<file path="src/rtl/shift_add_multiplier.sv">
// Sequential shift-and-add multiplier with sign/magnitude handling.
// Unsigned or two's-complement operands. Latency is fixed at WIDTH+2 cycles
// from the clock edge that accepts start.
// Ports:
//   clk, rst_n       - clock, asynchronous active-low reset
//   start            - begin a multiplication (accepted in IDLE or DONE)
//   signed_mode      - 1: two's-complement operands/product, 0: unsigned
//   eX, Y            - multiplicand, multiplier (sampled with start)
//   A, Q             - product high/low halves (registered)
//   busy             - multiplication in progress (RUN or FIX)
//   done             - one-cycle pulse when {A,Q} holds a valid product
module shift_add_multiplier #(
    parameter int unsigned WIDTH = 8
) (
    input  logic             clk,
    input  logic             rst_n,
    input  logic             start,
    input  logic             signed_mode,
    input  logic [WIDTH-1:0] eX,
    input  logic [WIDTH-1:0] Y,
    output logic [WIDTH-1:0] A,
    output logic [WIDTH-1:0] Q,
    output logic             busy,
    output logic             done
);

    localparam int unsigned CNT_W  = $clog2(WIDTH) + 1;
    localparam int unsigned PROD_W = 2 * WIDTH;

    typedef enum logic [1:0] {
        ST_IDLE = 2'd0,
        ST_RUN  = 2'd1,
        ST_FIX  = 2'd2,
        ST_DONE = 2'd3
    } state_t;

    state_t             state_q, state_d;
    logic [WIDTH-1:0]   a_q, a_d;
    logic [WIDTH-1:0]   b_q, b_d;
    logic [WIDTH-1:0]   q_q, q_d;
    logic [CNT_W-1:0]   count_q, count_d;
    logic               neg_q, neg_d;

    logic               accept_c;
    logic               last_run_c;
    logic [WIDTH-1:0]   mag_x_c;
    logic [WIDTH-1:0]   mag_y_c;
    logic [WIDTH-1:0]   addend_c;
    logic [WIDTH:0]     sum_c;
    logic [PROD_W-1:0]  neg_prod_c;

    // start only takes effect between operations
    assign accept_c   = start && ((state_q == ST_IDLE) || (state_q == ST_DONE));
    assign last_run_c = (count_q == CNT_W'(WIDTH - 1));

    // State register
    always_ff @(posedge clk or negedge rst_n) begin
        if (!rst_n) begin
            state_q <= ST_IDLE;
        end else begin
            state_q <= state_d;
        end
    end

    // Datapath registers
    always_ff @(posedge clk or negedge rst_n) begin
        if (!rst_n) begin
            a_q     <= '0;
            b_q     <= '0;
            q_q     <= '0;
            count_q <= '0;
            neg_q   <= 1'b0;
        end else begin
            a_q     <= a_d;
            b_q     <= b_d;
            q_q     <= q_d;
            count_q <= count_d;
            neg_q   <= neg_d;
        end
    end

    // Next-state logic
    always_comb begin
        state_d = state_q;
        unique case (state_q)
            ST_IDLE: if (accept_c) state_d = ST_RUN;
            ST_RUN:  if (last_run_c) state_d = ST_FIX;
            ST_FIX:  state_d = ST_DONE;
            ST_DONE: state_d = accept_c ? ST_RUN : ST_IDLE;
            default: state_d = ST_IDLE;
        endcase
    end

    // Operand magnitudes; the most negative value maps to 2^(WIDTH-1) unsigned
    always_comb begin
        mag_x_c = eX;
        mag_y_c = Y;
        if (signed_mode && eX[WIDTH-1]) mag_x_c = (~eX) + WIDTH'(1);
        if (signed_mode && Y[WIDTH-1])  mag_y_c = (~Y) + WIDTH'(1);
    end

    // One add step and the final two's-complement correction
    always_comb begin
        addend_c   = q_q[0] ? b_q : '0;
        sum_c      = {1'b0, a_q} + {1'b0, addend_c};
        neg_prod_c = (~{a_q, q_q}) + PROD_W'(1);
    end

    // Datapath next values
    always_comb begin
        a_d     = a_q;
        b_d     = b_q;
        q_d     = q_q;
        count_d = count_q;
        neg_d   = neg_q;
        if (accept_c) begin
            a_d     = '0;
            b_d     = mag_x_c;
            q_d     = mag_y_c;
            count_d = '0;
            neg_d   = signed_mode & (eX[WIDTH-1] ^ Y[WIDTH-1]);
        end else begin
            unique case (state_q)
                ST_RUN: begin
                    // carry drops into A's MSB, S[0] shifts into Q
                    a_d     = sum_c[WIDTH:1];
                    q_d     = {sum_c[0], q_q[WIDTH-1:1]};
                    count_d = count_q + CNT_W'(1);
                end
                ST_FIX: begin
                    if (neg_q) {a_d, q_d} = neg_prod_c;
                end
                default: ;
            endcase
        end
    end

    // Status outputs decoded from registered state
    always_comb begin
        busy = (state_q == ST_RUN) || (state_q == ST_FIX);
        done = (state_q == ST_DONE);
    end

    assign A = a_q;
    assign Q = q_q;

endmodule

</file>
<file path="config.mk">
export PLATFORM = asap7
export DESIGN_NAME = shift_add_multiplier
export DESIGN_NICKNAME = d
export VERILOG_FILES = /design/src/rtl/shift_add_multiplier.sv
export SDC_FILE = /design/constraint.sdc
export NUM_CORES = 1
export LEC_CHECK = 0
export BUFFER_PORTS_ARGS = -buffer_cell BUFx2_ASAP7_75t_R
export CAP_MARGIN = 10
export CORE_ASPECT_RATIO = 1.1
export CORE_MARGIN = 2
export CORE_UTILIZATION = 43
export CORNER = BC
export DETAILED_ROUTE_END_ITERATION = 6
export GPL_TIMING_DRIVEN = 0
export HOLD_SLACK_MARGIN = 10.0
export SETUP_SLACK_MARGIN = 20.0
export SLEW_MARGIN = 30
export SYNTH_ARGS = -nofsm -noshare
export SYNTH_HDL_FRONTEND = slang
export SYNTH_SLANG_ARGS = --single-unit
export TNS_END_PERCENT = 10
</file>
<file path="constraint.sdc">
# times in ps, capacitances in fF
create_clock -name clk -period 440 [get_ports clk]
set_clock_uncertainty 20 [all_clocks]
set_input_delay 88 -clock clk [delete_from_list [all_inputs] [get_ports clk]]
set_output_delay 88 -clock clk [all_outputs]
set_load 1 [all_outputs]
</file>
==> impl_results.md, run 1 <==
* Placed cell area at 45.1 µm²
* Die Wd at 13.1 µm
* CP max stage delay at 63 ps
* Vias per cell at 6.70
* Synth top area share at 30.0%
* Clock sinks at 31
* Reg-to-Reg Start: Q[0]
* Max_cap viols at 0
* DRT iter0 DRCs at 58
* Starting density of the core at 44.7%
* Required time of the critical path at 445 ps
* Finished Cell Area at 45.9 µm²
* Diodes inserted at 0
* Post-CTS setup buffers at 0
* Top cell type by total area after synthesis: DFFASRHQNx1
* Startpoint class of the critical path: flop
* Remaining DRCs at 0
* Die area at 184 µm²
* Pleak at 26.0 nW
* Antenna violation net count after detailed routing at 0
* Setup-failing EPs final at 0
* Ys flop type: DFFASRHQNx1
* Top post-synthesis cells by area: DFFASRHQNx1 30%, AO21x1 7.6%, OA21x2 7.0%, XOR2x2 5.7%, AND3x1 5.6%
* Filler cell count at 539
* Status: completed
* Share of flip-flops with an asynchronous set or reset at 100%
* Post-synthesis register bit count at 31
* Yosys cell types at 40
* Seq. cell area at 11.8 µm²
* R2R cell count at 11
* Layout area overhead at 17.1%
* Setup TNS at 0 ps
* Mapped Cells at 302
* Htree depth at 2
* Post-route core utilization at 52.3%
* Core ar. at 87.7 µm²
* HPWL Detailed at 662 µm
* Synth cell count leaders: 34 x AO21x1, 31 x DFFASRHQNx1, 27 x OA21x2
* CTS tree: done
* Critical path launch point: Q[0]
* Post-Layout Cell Count at 447
* Total Power at 0.996 mW
* Final WS setup at 87.9 ps
* Seq/Total Area, Yosys at 30.0%
* Rel. slew slack at 67.1%
* Root buf cell: BUFx2
* FMAX at 2.84 GHz
* Arr. time, crit path at 357 ps
* Congestion Overflow GR at 0
* Critical path class: flop to flop
* Worst slew pin tran at 105 ps
* Most common cell on crit path: BUFx2
* Hold path depth at 1
* Nets at 395
* Fraction of layout cells with a size suffix above 1 at 40.0%
* Most numerous cell in the Yosys netlist: AO21x1
* Hold endpoint: b_q[7]
* CP max FO at 10
* Largest net degree at the start of global routing at 32
* Post-Syn Area at 39.2 µm²
* Hold wc startpoint: b_q[7]
* Post-CTS sizing at 0
* PortBufs at 35
* Area occupied by multi-input gates at 24.6 µm²
* I/O pins at 38
* Crit path time final at 352 ps
* CTS Hold Bufs at 0
* Max Buffers Root-to-Sink at 2
* Peak VDD IR at 0.00446 V
* CTS buffer count at 5
* Inst Count DP at 439
* Critical Path Sink Type: flop
* Total Routing Usage GR at 5.74%
* Final Hold Viols at 0
* Final Max Tran Viols at 0
* Min-Delay Path Class: flop to flop
* CP cell instances: BUFx2 -> BUFx2 -> NOR2x1 -> FAx1 -> OA21x2 -> OA33x2 -> OAI21x1 -> AND3x1 -> OR2x2 -> MAJx2 -> AO221x2
* Row cnt at 36
* Clock transition at path regs at 22 ps
* Routed WL at 842 µm
* Initial DRT Pass Iterations at 4
* Power density over cell area at 21700 nW/µm²
* First-pass GRT wire length at 1.38 mm
* Gp weighted congestion at 0.560
* Final hold slack at 23.0 ps
* Wire length per cell at 1.88 µm
* Slack of the worst reg-to-reg path at 88 ps
* Reg2reg end: A[7]
* Synth Area per Inst at 0.130 µm²
* Height of the die at 14.0 µm
* RSZ-0062 raised after global routing: false
* Syn. warnings at 1
* Final worst-path cycle share at 80.0%
* CP max-delay cell: DFFASRHQNx1
* Pre-CTS WS at 91.6 ps
* Number of global-route vias before repair at 2807
* Vias at 2994
* Worst-Skew Late Latency at 37 ps
## worst max path at each step
stage                end  depth (start not counted)  slack (ps)
global route        A[7]                         11          79
floorplan           A[7]                         11         120
detailed placement  A[7]                         11          92
global placement    A[7]                         11          92
finish              A[7]                         11          88
CTS                 A[7]                         11          88
## layer usage
metal,vias up,global-route usage [%],routed length [µm]
M5,0,1.61,24
M2,1677,12.8,334
M3,143,11.4,405
M7,-,0,0
M1,1153,-,-
M4,21,2.16,77
M6,0,0,0
## flip-flops by register name, indices dropped and copies added, names as in the netlist
name / count
neg_q: 1
Q: 8
A: 8
count_q: 4
b_q: 8
state_q: 2
## layout make-up
type                       count  share of cell area, %
inverter                      25                   2.38
sequential                    31                   25.6
multi-input combinational    227                   53.6
timing repair buffer          35                   5.56
tie                           31                   2.96
tap                           72                   4.58
buffer                        18                   3.72
clock buffer                   8                   1.62
## cells in the final DEF (no fill, tap or decap), types with 13 or more instances in the layout
cell type | synthesis | layout
AND3x1 | 25 | 25
AO21x1 | 34 | 34
BUFx2 | 11 | 53
DFFASRHQNx1 | 31 | 31
INVx1 | 25 | 25
NAND2x1 | 24 | 24
NOR2x1 | 15 | 15
OA21x2 | 27 | 27
OAI21x1 | 13 | 13
TIEHIx1 | 1 | 31
XOR2x2 | 14 | 14
## cells by family after synthesis
| family | Yosys count | synth area share (%) |
|---|---|---|
| AO/OA/AOI/OAI | 99 | 26.8 |
| AND/OR/NAND/NOR | 96 | 23.0 |
| other | 1 | 0.112 |
| adder cells (fa/ha/maj) | 6 | 2.20 |
| buffers and inverters | 43 | 7.15 |
| XOR/XNOR | 26 | 10.7 |
| flip-flops | 31 | 30.0 |
## power by group
part           internal [mW]  switching, mW  total, mW
logic                  0.373          0.298      0.671
registers              0.188         0.0637      0.251
clock network         0.0363         0.0372     0.0735
total                  0.597          0.399      0.996
## worst max-delay path, delay by kind of cell (launching register included)
kind                       cells  cell delay (ps)
buffers and inverters          2               67
AOI/OAI and AO/OA              4               82
and+or+nand+nor                3               56
adders and majority gates      2               45
DFF                            1               63
Power figures use the tool's default switching activity.
==> run 2: changes to the inputs <==
- ABC_AREA: default -> 1
- PLACE_DENSITY: default -> 0.66
- clock period: 440 -> 300 ps (I/O delays scaled with it)
==> impl_results.md, run 2 <==
* DR WL M3 at 379 µm (was 405 µm)
* Synth Area per Inst at 0.121 µm² (was 0.130 µm²)
* RSZ-0062 raised after global routing: false (unchanged)
* Largest net degree at the start of global routing at 32 (unchanged)
* Htree depth at 2 (unchanged)
* Most common cell after layout, fill and taps aside: INVx1 (was BUFx2)
* CTS Hold Bufs at 0 (unchanged)
* Max_cap viols at 0 (unchanged)
* Min-Delay Path Class: input port to asynchronous set/reset pin (was flop to flop)
* First-pass GRT wire length at 1.33 mm (was 1.38 mm)
* Status: completed (unchanged)
* Post-synthesis simple-gate area fraction at 27.9% (was 23.0%)
* I/O pins at 38 (unchanged)
* Starting density of the core at 44.6% (was 44.7%)
* Max Buffers Root-to-Sink at 2 (unchanged)
* Final Max Tran Viols at 0 (unchanged)
* Syn. warnings at 1 (unchanged)
* Fraction of layout cells with a size suffix above 1 at 28.2% (was 40.0%)
* CP max FO at 10 (unchanged)
* Critical path class: flop to flop (unchanged)
* Most numerous cell in the Yosys netlist: INVx1 (was AO21x1)
* Final worst-path cycle share at 88.4% (was 80.0%)
* FMAX at 3.77 GHz (was 2.84 GHz)
* Setup-failing EPs final at 0 (unchanged)
* Wire length per cell at 1.60 µm (was 1.88 µm)
* Top post-synthesis cells by area: DFFASRHQNx1 28%, NOR2x1 9.5%, AO21x1 8.0%, NAND2x1 7.6%, XOR2x2 7.4% (was DFFASRHQNx1 30%, AO21x1 7.6%, OA21x2 7.0%, XOR2x2 5.7%, AND3x1 5.6%)
* M2 WL at 323 µm (was 334 µm)
* Rel. slew slack at 66.3% (was 67.1%)
* Arr. time, crit path at 270 ps (was 357 ps)
* Post-Syn Area at 41.4 µm² (was 39.2 µm²)
* Number of global-route vias before repair at 2833 (was 2807)
* Core ar. at 92.8 µm² (was 87.7 µm²)
* Reg-to-Reg Start: Q[0] (unchanged)
* HPWL Detailed at 655 µm (was 662 µm)
* Row cnt at 37 (was 36)
* Largest family of logic cells by synthesized area: simple AND/OR/NAND/NOR gates (was compound AO/OA/AOI/OAI gates)
* Crit path time final at 265 ps (was 352 ps)
* Critical Path Sink Type: flop (unchanged)
* Gp weighted congestion at 0.549 (was 0.560)
* Post-CTS setup buffers at 0 (unchanged)
* DRT iter0 DRCs at 61 (was 58)
* Remaining DRCs at 0 (unchanged)
* Setup TNS at 0 ps (unchanged)
* Required time of the critical path at 305 ps (was 445 ps)
* Post-synthesis register bit count at 31 (unchanged)
* Mapped Cells at 343 (was 302)
* Adder-Cell Fraction of Synth Area at 0.493% (was 2.20%)
* Compound-Gate Fraction of Synth Area at 26.2% (was 26.8%)
* Nets at 438 (was 395)
* CTS tree: done (unchanged)
* PortBufs at 37 (was 35)
* Worst slew pin tran at 108 ps (was 105 ps)
* Yosys cell types at 32 (was 40)
* Diodes inserted at 0 (unchanged)
* Synth top area share at 28.4% (was 30.0%)
* Share of flip-flops with an asynchronous set or reset at 100% (unchanged)
* Reg2reg end: A[5] (was A[7])
* Power density over cell area at 29500 nW/µm² (was 21700 nW/µm²)
* Total Routing Usage GR at 5.18% (was 5.74%)
* Filler cell count at 551 (was 539)
* Startpoint class of the critical path: flop (unchanged)
* Top cell type by total area after synthesis: DFFASRHQNx1 (unchanged)
* Pleak at 26.0 nW (about the same)
* Congestion Overflow GR at 0 (unchanged)
* Most frequent cells in the layout: 51 x INVx1, 47 x BUFx2, 45 x NOR2x1 (was 53 x BUFx2, 34 x AO21x1, 31 x DFFASRHQNx1, 31 x TIEHIx1, 27 x OA21x2)
* Slack of the worst reg-to-reg path at 35 ps (was 88 ps)
* Clock sinks at 31 (unchanged)
* Final Hold Viols at 0 (unchanged)
* Routed WL at 789 µm (was 842 µm)
* Ys flop type: DFFASRHQNx1 (unchanged)
* Seq/Total Area, Yosys at 28.4% (was 30.0%)
* Vias at 2982 (was 2994)
* Clock transition at path regs at 24 ps (was 22 ps)
* Die Wd at 13.4 µm (was 13.1 µm)
* Final WS setup at 34.8 ps (was 87.9 ps)
* CTS buffer count at 5 (unchanged)
* Worst-Skew Late Latency at 38 ps (was 37 ps)
* WL M4 at 56 µm (was 77 µm)
* Layout area overhead at 16.9% (was 17.1%)
* Vias per cell at 6.06 (was 6.70)
* Xor/xnor share of the synthesized area at 8.52% (was 10.7%)
* Post-CTS sizing at 0 (unchanged)
* Root buf cell: BUFx2 (unchanged)
* Height of the die at 14.3 µm (was 14.0 µm)
* Antenna violation net count after detailed routing at 0 (unchanged)
* Initial DRT Pass Iterations at 4 (unchanged)
* Die area at 191 µm² (was 184 µm²)
* Pre-CTS WS at 37.3 ps (was 91.6 ps)
* Peak VDD IR at 0.00658 V (was 0.00446 V)
* R2R cell count at 12 (was 11)
* Synth cell count leaders: 51 x INVx1, 45 x NOR2x1, 38 x AO21x1 (was 34 x AO21x1, 31 x DFFASRHQNx1, 27 x OA21x2)
-- run 2: cell types whose count changed after synthesis, moves of 7 or more --
cell / change
NOR2x1: +30
INVx1: +26
AND3x1: -18
AOI21x1: +15
OA21x2: -14
NAND2x1: +12
OA211x2: -11
OR3x1: -9
XNOR2x2: -8
AND2x2: +7
-- run 2: stage by stage --
step / std cells / utilization, % / cell area, µm² / hold slack (ps) / total power, mW
after floorplan: 373 / - / 42.7 / 18.3 / 1.19
after global placement: 484 / 51.3 / 47.6 / 20.8 / 1.31
after detailed placement: 484 / 51.3 / 47.6 / 20.6 / 1.32
after CTS: 492 / 52.2 / 48.4 / 15.2 / 1.44
after global routing: 492 / 52.2 / 48.4 / 13.9 / 1.49
final: 492 / 52.2 / 48.4 / 13.7 / 1.43
-- run 2: critical path, stage by stage, from the launching register on --
cell and delay (ps):
DFFASRHQNx1 49, BUFx4f 23, NOR2x1 16, NAND2x1 15, INVx1 12, FAx1 24
INVx1 13, NAND3x1 14, AOI21x1 15, AOI21x1 14, OR2x2 17, AOI21x1 8
OAI21x1 10
-- run 2: how the worst max path moves through the flow --
| stage | startpoint | to | slack (ps) | cells after the start |
|---|---|---|---|---|
| after floorplan | Q[0] | A[5] | 51 | 12 |
| after CTS | Q[0] | A[5] | 33 | 12 |
| after detailed placement | Q[0] | A[5] | 37 | 12 |
| final | Q[0] | A[5] | 35 | 12 |
| after global placement | Q[0] | A[5] | 39 | 12 |
| after global routing | Q[0] | A[5] | 23 | 12 |
-- run 2: power breakdown --
part	total [mW]	internal, mW	switching (mW)
registers	0.352	0.266	0.0859
clock network	0.119	0.0616	0.0577
logic	0.956	0.441	0.515
total	1.43	0.769	0.659
-- run 2: area by class of cell --
cell class | count | area [µm²] | area share [%]
multi-input cells | 244 | 26.1 | 54.0
flip-flops and latches | 31 | 11.8 | 24.3
repair buffers | 37 | 2.70 | 5.57
inverters | 57 | 2.60 | 5.36
well taps | 74 | 2.16 | 4.46
tie cells | 31 | 1.36 | 2.80
plain buffers | 10 | 0.889 | 1.84
clock buffers | 7 | 0.773 | 1.60
clock inverters | 1 | 0.0729 | 0.151
-- run 2: logic make-up (layout without fill, tap and decap cells) --
group                    count (synthesis)  in the layout
AND/OR/NAND/NOR                        120            120
AO/OA/AOI/OAI                          101            101
buffers and inverters                   67            112
flip-flops                              31             31
XOR/XNOR                                22             22
adder cells (fa/ha/maj)                  1              1
other                                    1             31
-- run 2: routing by layer --
| layer | track usage (%) | part of all wire [%] |
|---|---|---|
| M2 | 11.8 | 41 |
| M3 | 10.2 | 48 |
| M4 | 1.57 | 7.1 |
| M5 | 1.58 | 3.8 |
| M6 | 0 | 0 |
| M7 | 0 | 0 |
==> run 3: changes to the inputs <==
- SETUP_SLACK_MARGIN: 20.0 -> 40.0
==> impl_results.md, run 3 (synthesis results as in run 2) <==
* Required time of the critical path at 304 ps (was 305 ps)
* Vias at 2965 (was 2982)
* Final WS setup at 48.1 ps (was 34.8 ps)
* Rel. slew slack at 67.0% (was 66.3%)
* Startpoint class of the critical path: flop (unchanged)
* First-pass GRT wire length at 1.33 mm (about the same)
* Reg power frac at 24.3% (was 24.7%)
* CTS Hold Bufs at 0 (unchanged)
* Pre-CTS WS at 37.3 ps (unchanged)
* Comb pwr share at 67.5% (was 67.0%)
* RSZ-0062 raised after global routing: true (was false)
* Initial DRT Pass Iterations at 3 (was 4)
* CTS tree: done (unchanged)
* Critical path class: flop to flop (unchanged)
* Worst slew pin tran at 105 ps (was 108 ps)
* PortBufs at 37 (unchanged)
* M4 Usage GRT at 1.57% (unchanged)
* Filler cell count at 548 (was 551)
* Total Power at 1.45 mW (was 1.43 mW)
* Vias per cell at 5.97 (was 6.06)
* Routed WL at 787 µm (was 789 µm)
* M2 Use GR at 11.8% (about the same)
* Layout area overhead at 18.2% (was 16.9%)
* Inst Count DP at 484 (unchanged)
* Root buf cell: BUFx2 (unchanged)
* Critical Path Sink Type: flop (unchanged)
* Setup-failing EPs final at 0 (unchanged)
* Die Wd at 13.4 µm (unchanged)
* Top delay family on crit path: compound AO/OA/AOI/OAI gates (was simple AND/OR/NAND/NOR gates)
* Finished Cell Area at 48.9 µm² (was 48.4 µm²)
* CP max FO at 10 (unchanged)
* Max Buffers Root-to-Sink at 2 (unchanged)
* M2 WL at 320 µm (was 323 µm)
* CP max stage delay at 58 ps (was 49 ps)
* Post-route core utilization at 52.7% (was 52.2%)
* Diodes inserted at 0 (unchanged)
* Worst Path Buf+Inv at 2 (was 3)
* Wire length per cell at 1.58 µm (was 1.60 µm)
* WL M4 at 52 µm (was 56 µm)
* Post-Layout Cell Count at 497 (was 492)
* Starting density of the core at 44.6% (unchanged)
* Htree depth at 2 (unchanged)
* Total Routing Usage GR at 5.20% (was 5.18%)
* Largest net degree at the start of global routing at 32 (unchanged)
* FMAX at 3.97 GHz (was 3.77 GHz)
* Core ar. at 92.8 µm² (unchanged)
* Final Hold Viols at 0 (unchanged)
* I/O pins at 38 (unchanged)
* Antenna violation net count after detailed routing at 0 (unchanged)
* DR WL M3 at 382 µm (was 379 µm)
* Clock sinks at 31 (unchanged)
* Number of global-route vias before repair at 2845 (was 2833)
* Max_cap viols at 0 (unchanged)
* Congestion Overflow GR at 0 (unchanged)
* Peak VDD IR at 0.00658 V (about the same)
* Most frequent cells in the layout: 51 x INVx1, 47 x BUFx2, 45 x NOR2x1 (unchanged)
* Final Max Tran Viols at 0 (unchanged)
* Crit path time final at 252 ps (was 265 ps)
* Arr. time, crit path at 256 ps (was 270 ps)
* Nets at 443 (was 438)
* Pleak at 26.6 nW (was 26.0 nW)
* Remaining DRCs at 0 (unchanged)
* Final worst-path cycle share at 84.0% (was 88.4%)
* CP cell instances: NAND2x2 -> INVx1 -> AO21x1 -> INVx2 -> NAND2x2 -> AOI21x1 -> OAI21x1 -> OAI21x1 (was BUFx4f -> NOR2x1 -> NAND2x1 -> INVx1 -> FAx1 -> INVx1 -> NAND3x1 -> AOI21x1 -> AOI21x1 -> OR2x2 -> AOI21x1 -> OAI21x1)
* CP max-delay cell: DFFASRHQNx1 (unchanged)
* Height of the die at 14.3 µm (unchanged)
* Row cnt at 37 (unchanged)
* Final hold slack at 13.7 ps (about the same)
* DRT iter0 DRCs at 65 (was 61)
* Gp weighted congestion at 0.549 (unchanged)
* HPWL Detailed at 655 µm (unchanged)
* Cell Int Power at 0.786 mW (was 0.769 mW)
* Die area at 191 µm² (unchanged)
* Min-Delay Path Class: input port to asynchronous set/reset pin (unchanged)
* Sw frac at 45.7% (was 46.1%)
* Clock transition at path regs at 24 ps (about the same)
* Worst-Skew Late Latency at 38 ps (about the same)
* CTS buffer count at 5 (unchanged)
* Status: completed (unchanged)
* Most used routing layer: M2 (unchanged)
* Clock power frac at 8.2% (was 8.4%)
* Net Sw Power at 0.663 mW (was 0.659 mW)
* Most common cell after layout, fill and taps aside: INVx1 (unchanged)
* Setup TNS at 0 ps (unchanged)
* Power density over cell area at 29600 nW/µm² (was 29500 nW/µm²)
* Placed cell area at 47.6 µm² (unchanged)
* M3 GRT Util at 10.3% (was 10.2%)
* Fraction of layout cells with a size suffix above 1 at 29.1% (was 28.2%)
## run 3: path summary, 6_finish.rpt
kind	from	end	cells after the start	slack [ps]
worst max-delay path	state_q[0]	A[4]	8	48
worst min-delay path	rst_n	Q[4]	1	14
worst max register to register	state_q[0]	A[4]	8	48
worst min register to register	b_q[7]	b_q[7]	1	21
max in group asynchronous	rst_n	b_q[2]	1	221
min in group clk	eX[0]	b_q[0]	2	17
## run 3: layer usage
metal | share of wire, % | vias up
M1 | - | 1219
M2 | 41 | 1609
M3 | 49 | 107
M4 | 6.6 | 30
M5 | 3.9 | 0
M6 | 0 | 0
M7 | 0 | -
## run 3: area by class of cell
class | instances | area [µm²] | area share [%]
plain buffers | 10 | 0.919 | 1.88
flip-flops and latches | 31 | 11.8 | 24.0
multi-input cells | 244 | 26.1 | 53.4
well taps | 74 | 2.16 | 4.41
clock buffers | 7 | 0.773 | 1.58
clock inverters | 1 | 0.0729 | 0.149
repair buffers | 42 | 3.19 | 6.52
inverters | 57 | 2.60 | 5.30
tie cells | 31 | 1.36 | 2.77
## run 3: timing repair
| item | 4_1_cts | 5_1_grt |
|---|---|---|
| pin swaps | 1 | 1 |
| hold endpoints to repair | 0 | 0 |
| resized for setup | 1 | 0 |
| setup buffers | 1 | 4 |
| setup endpoints to repair | 2 | 3 |
## run 3: power by group through the flow
stage	sequential, mW	clock [mW]	combinational, mW
finish	0.352	0.119	0.979
floorplan	0.349	0	0.836
global placement	0.357	0	0.954
detailed placement	0.358	0	0.961
global route	0.359	0.126	1.03
CTS	0.353	0.120	0.970
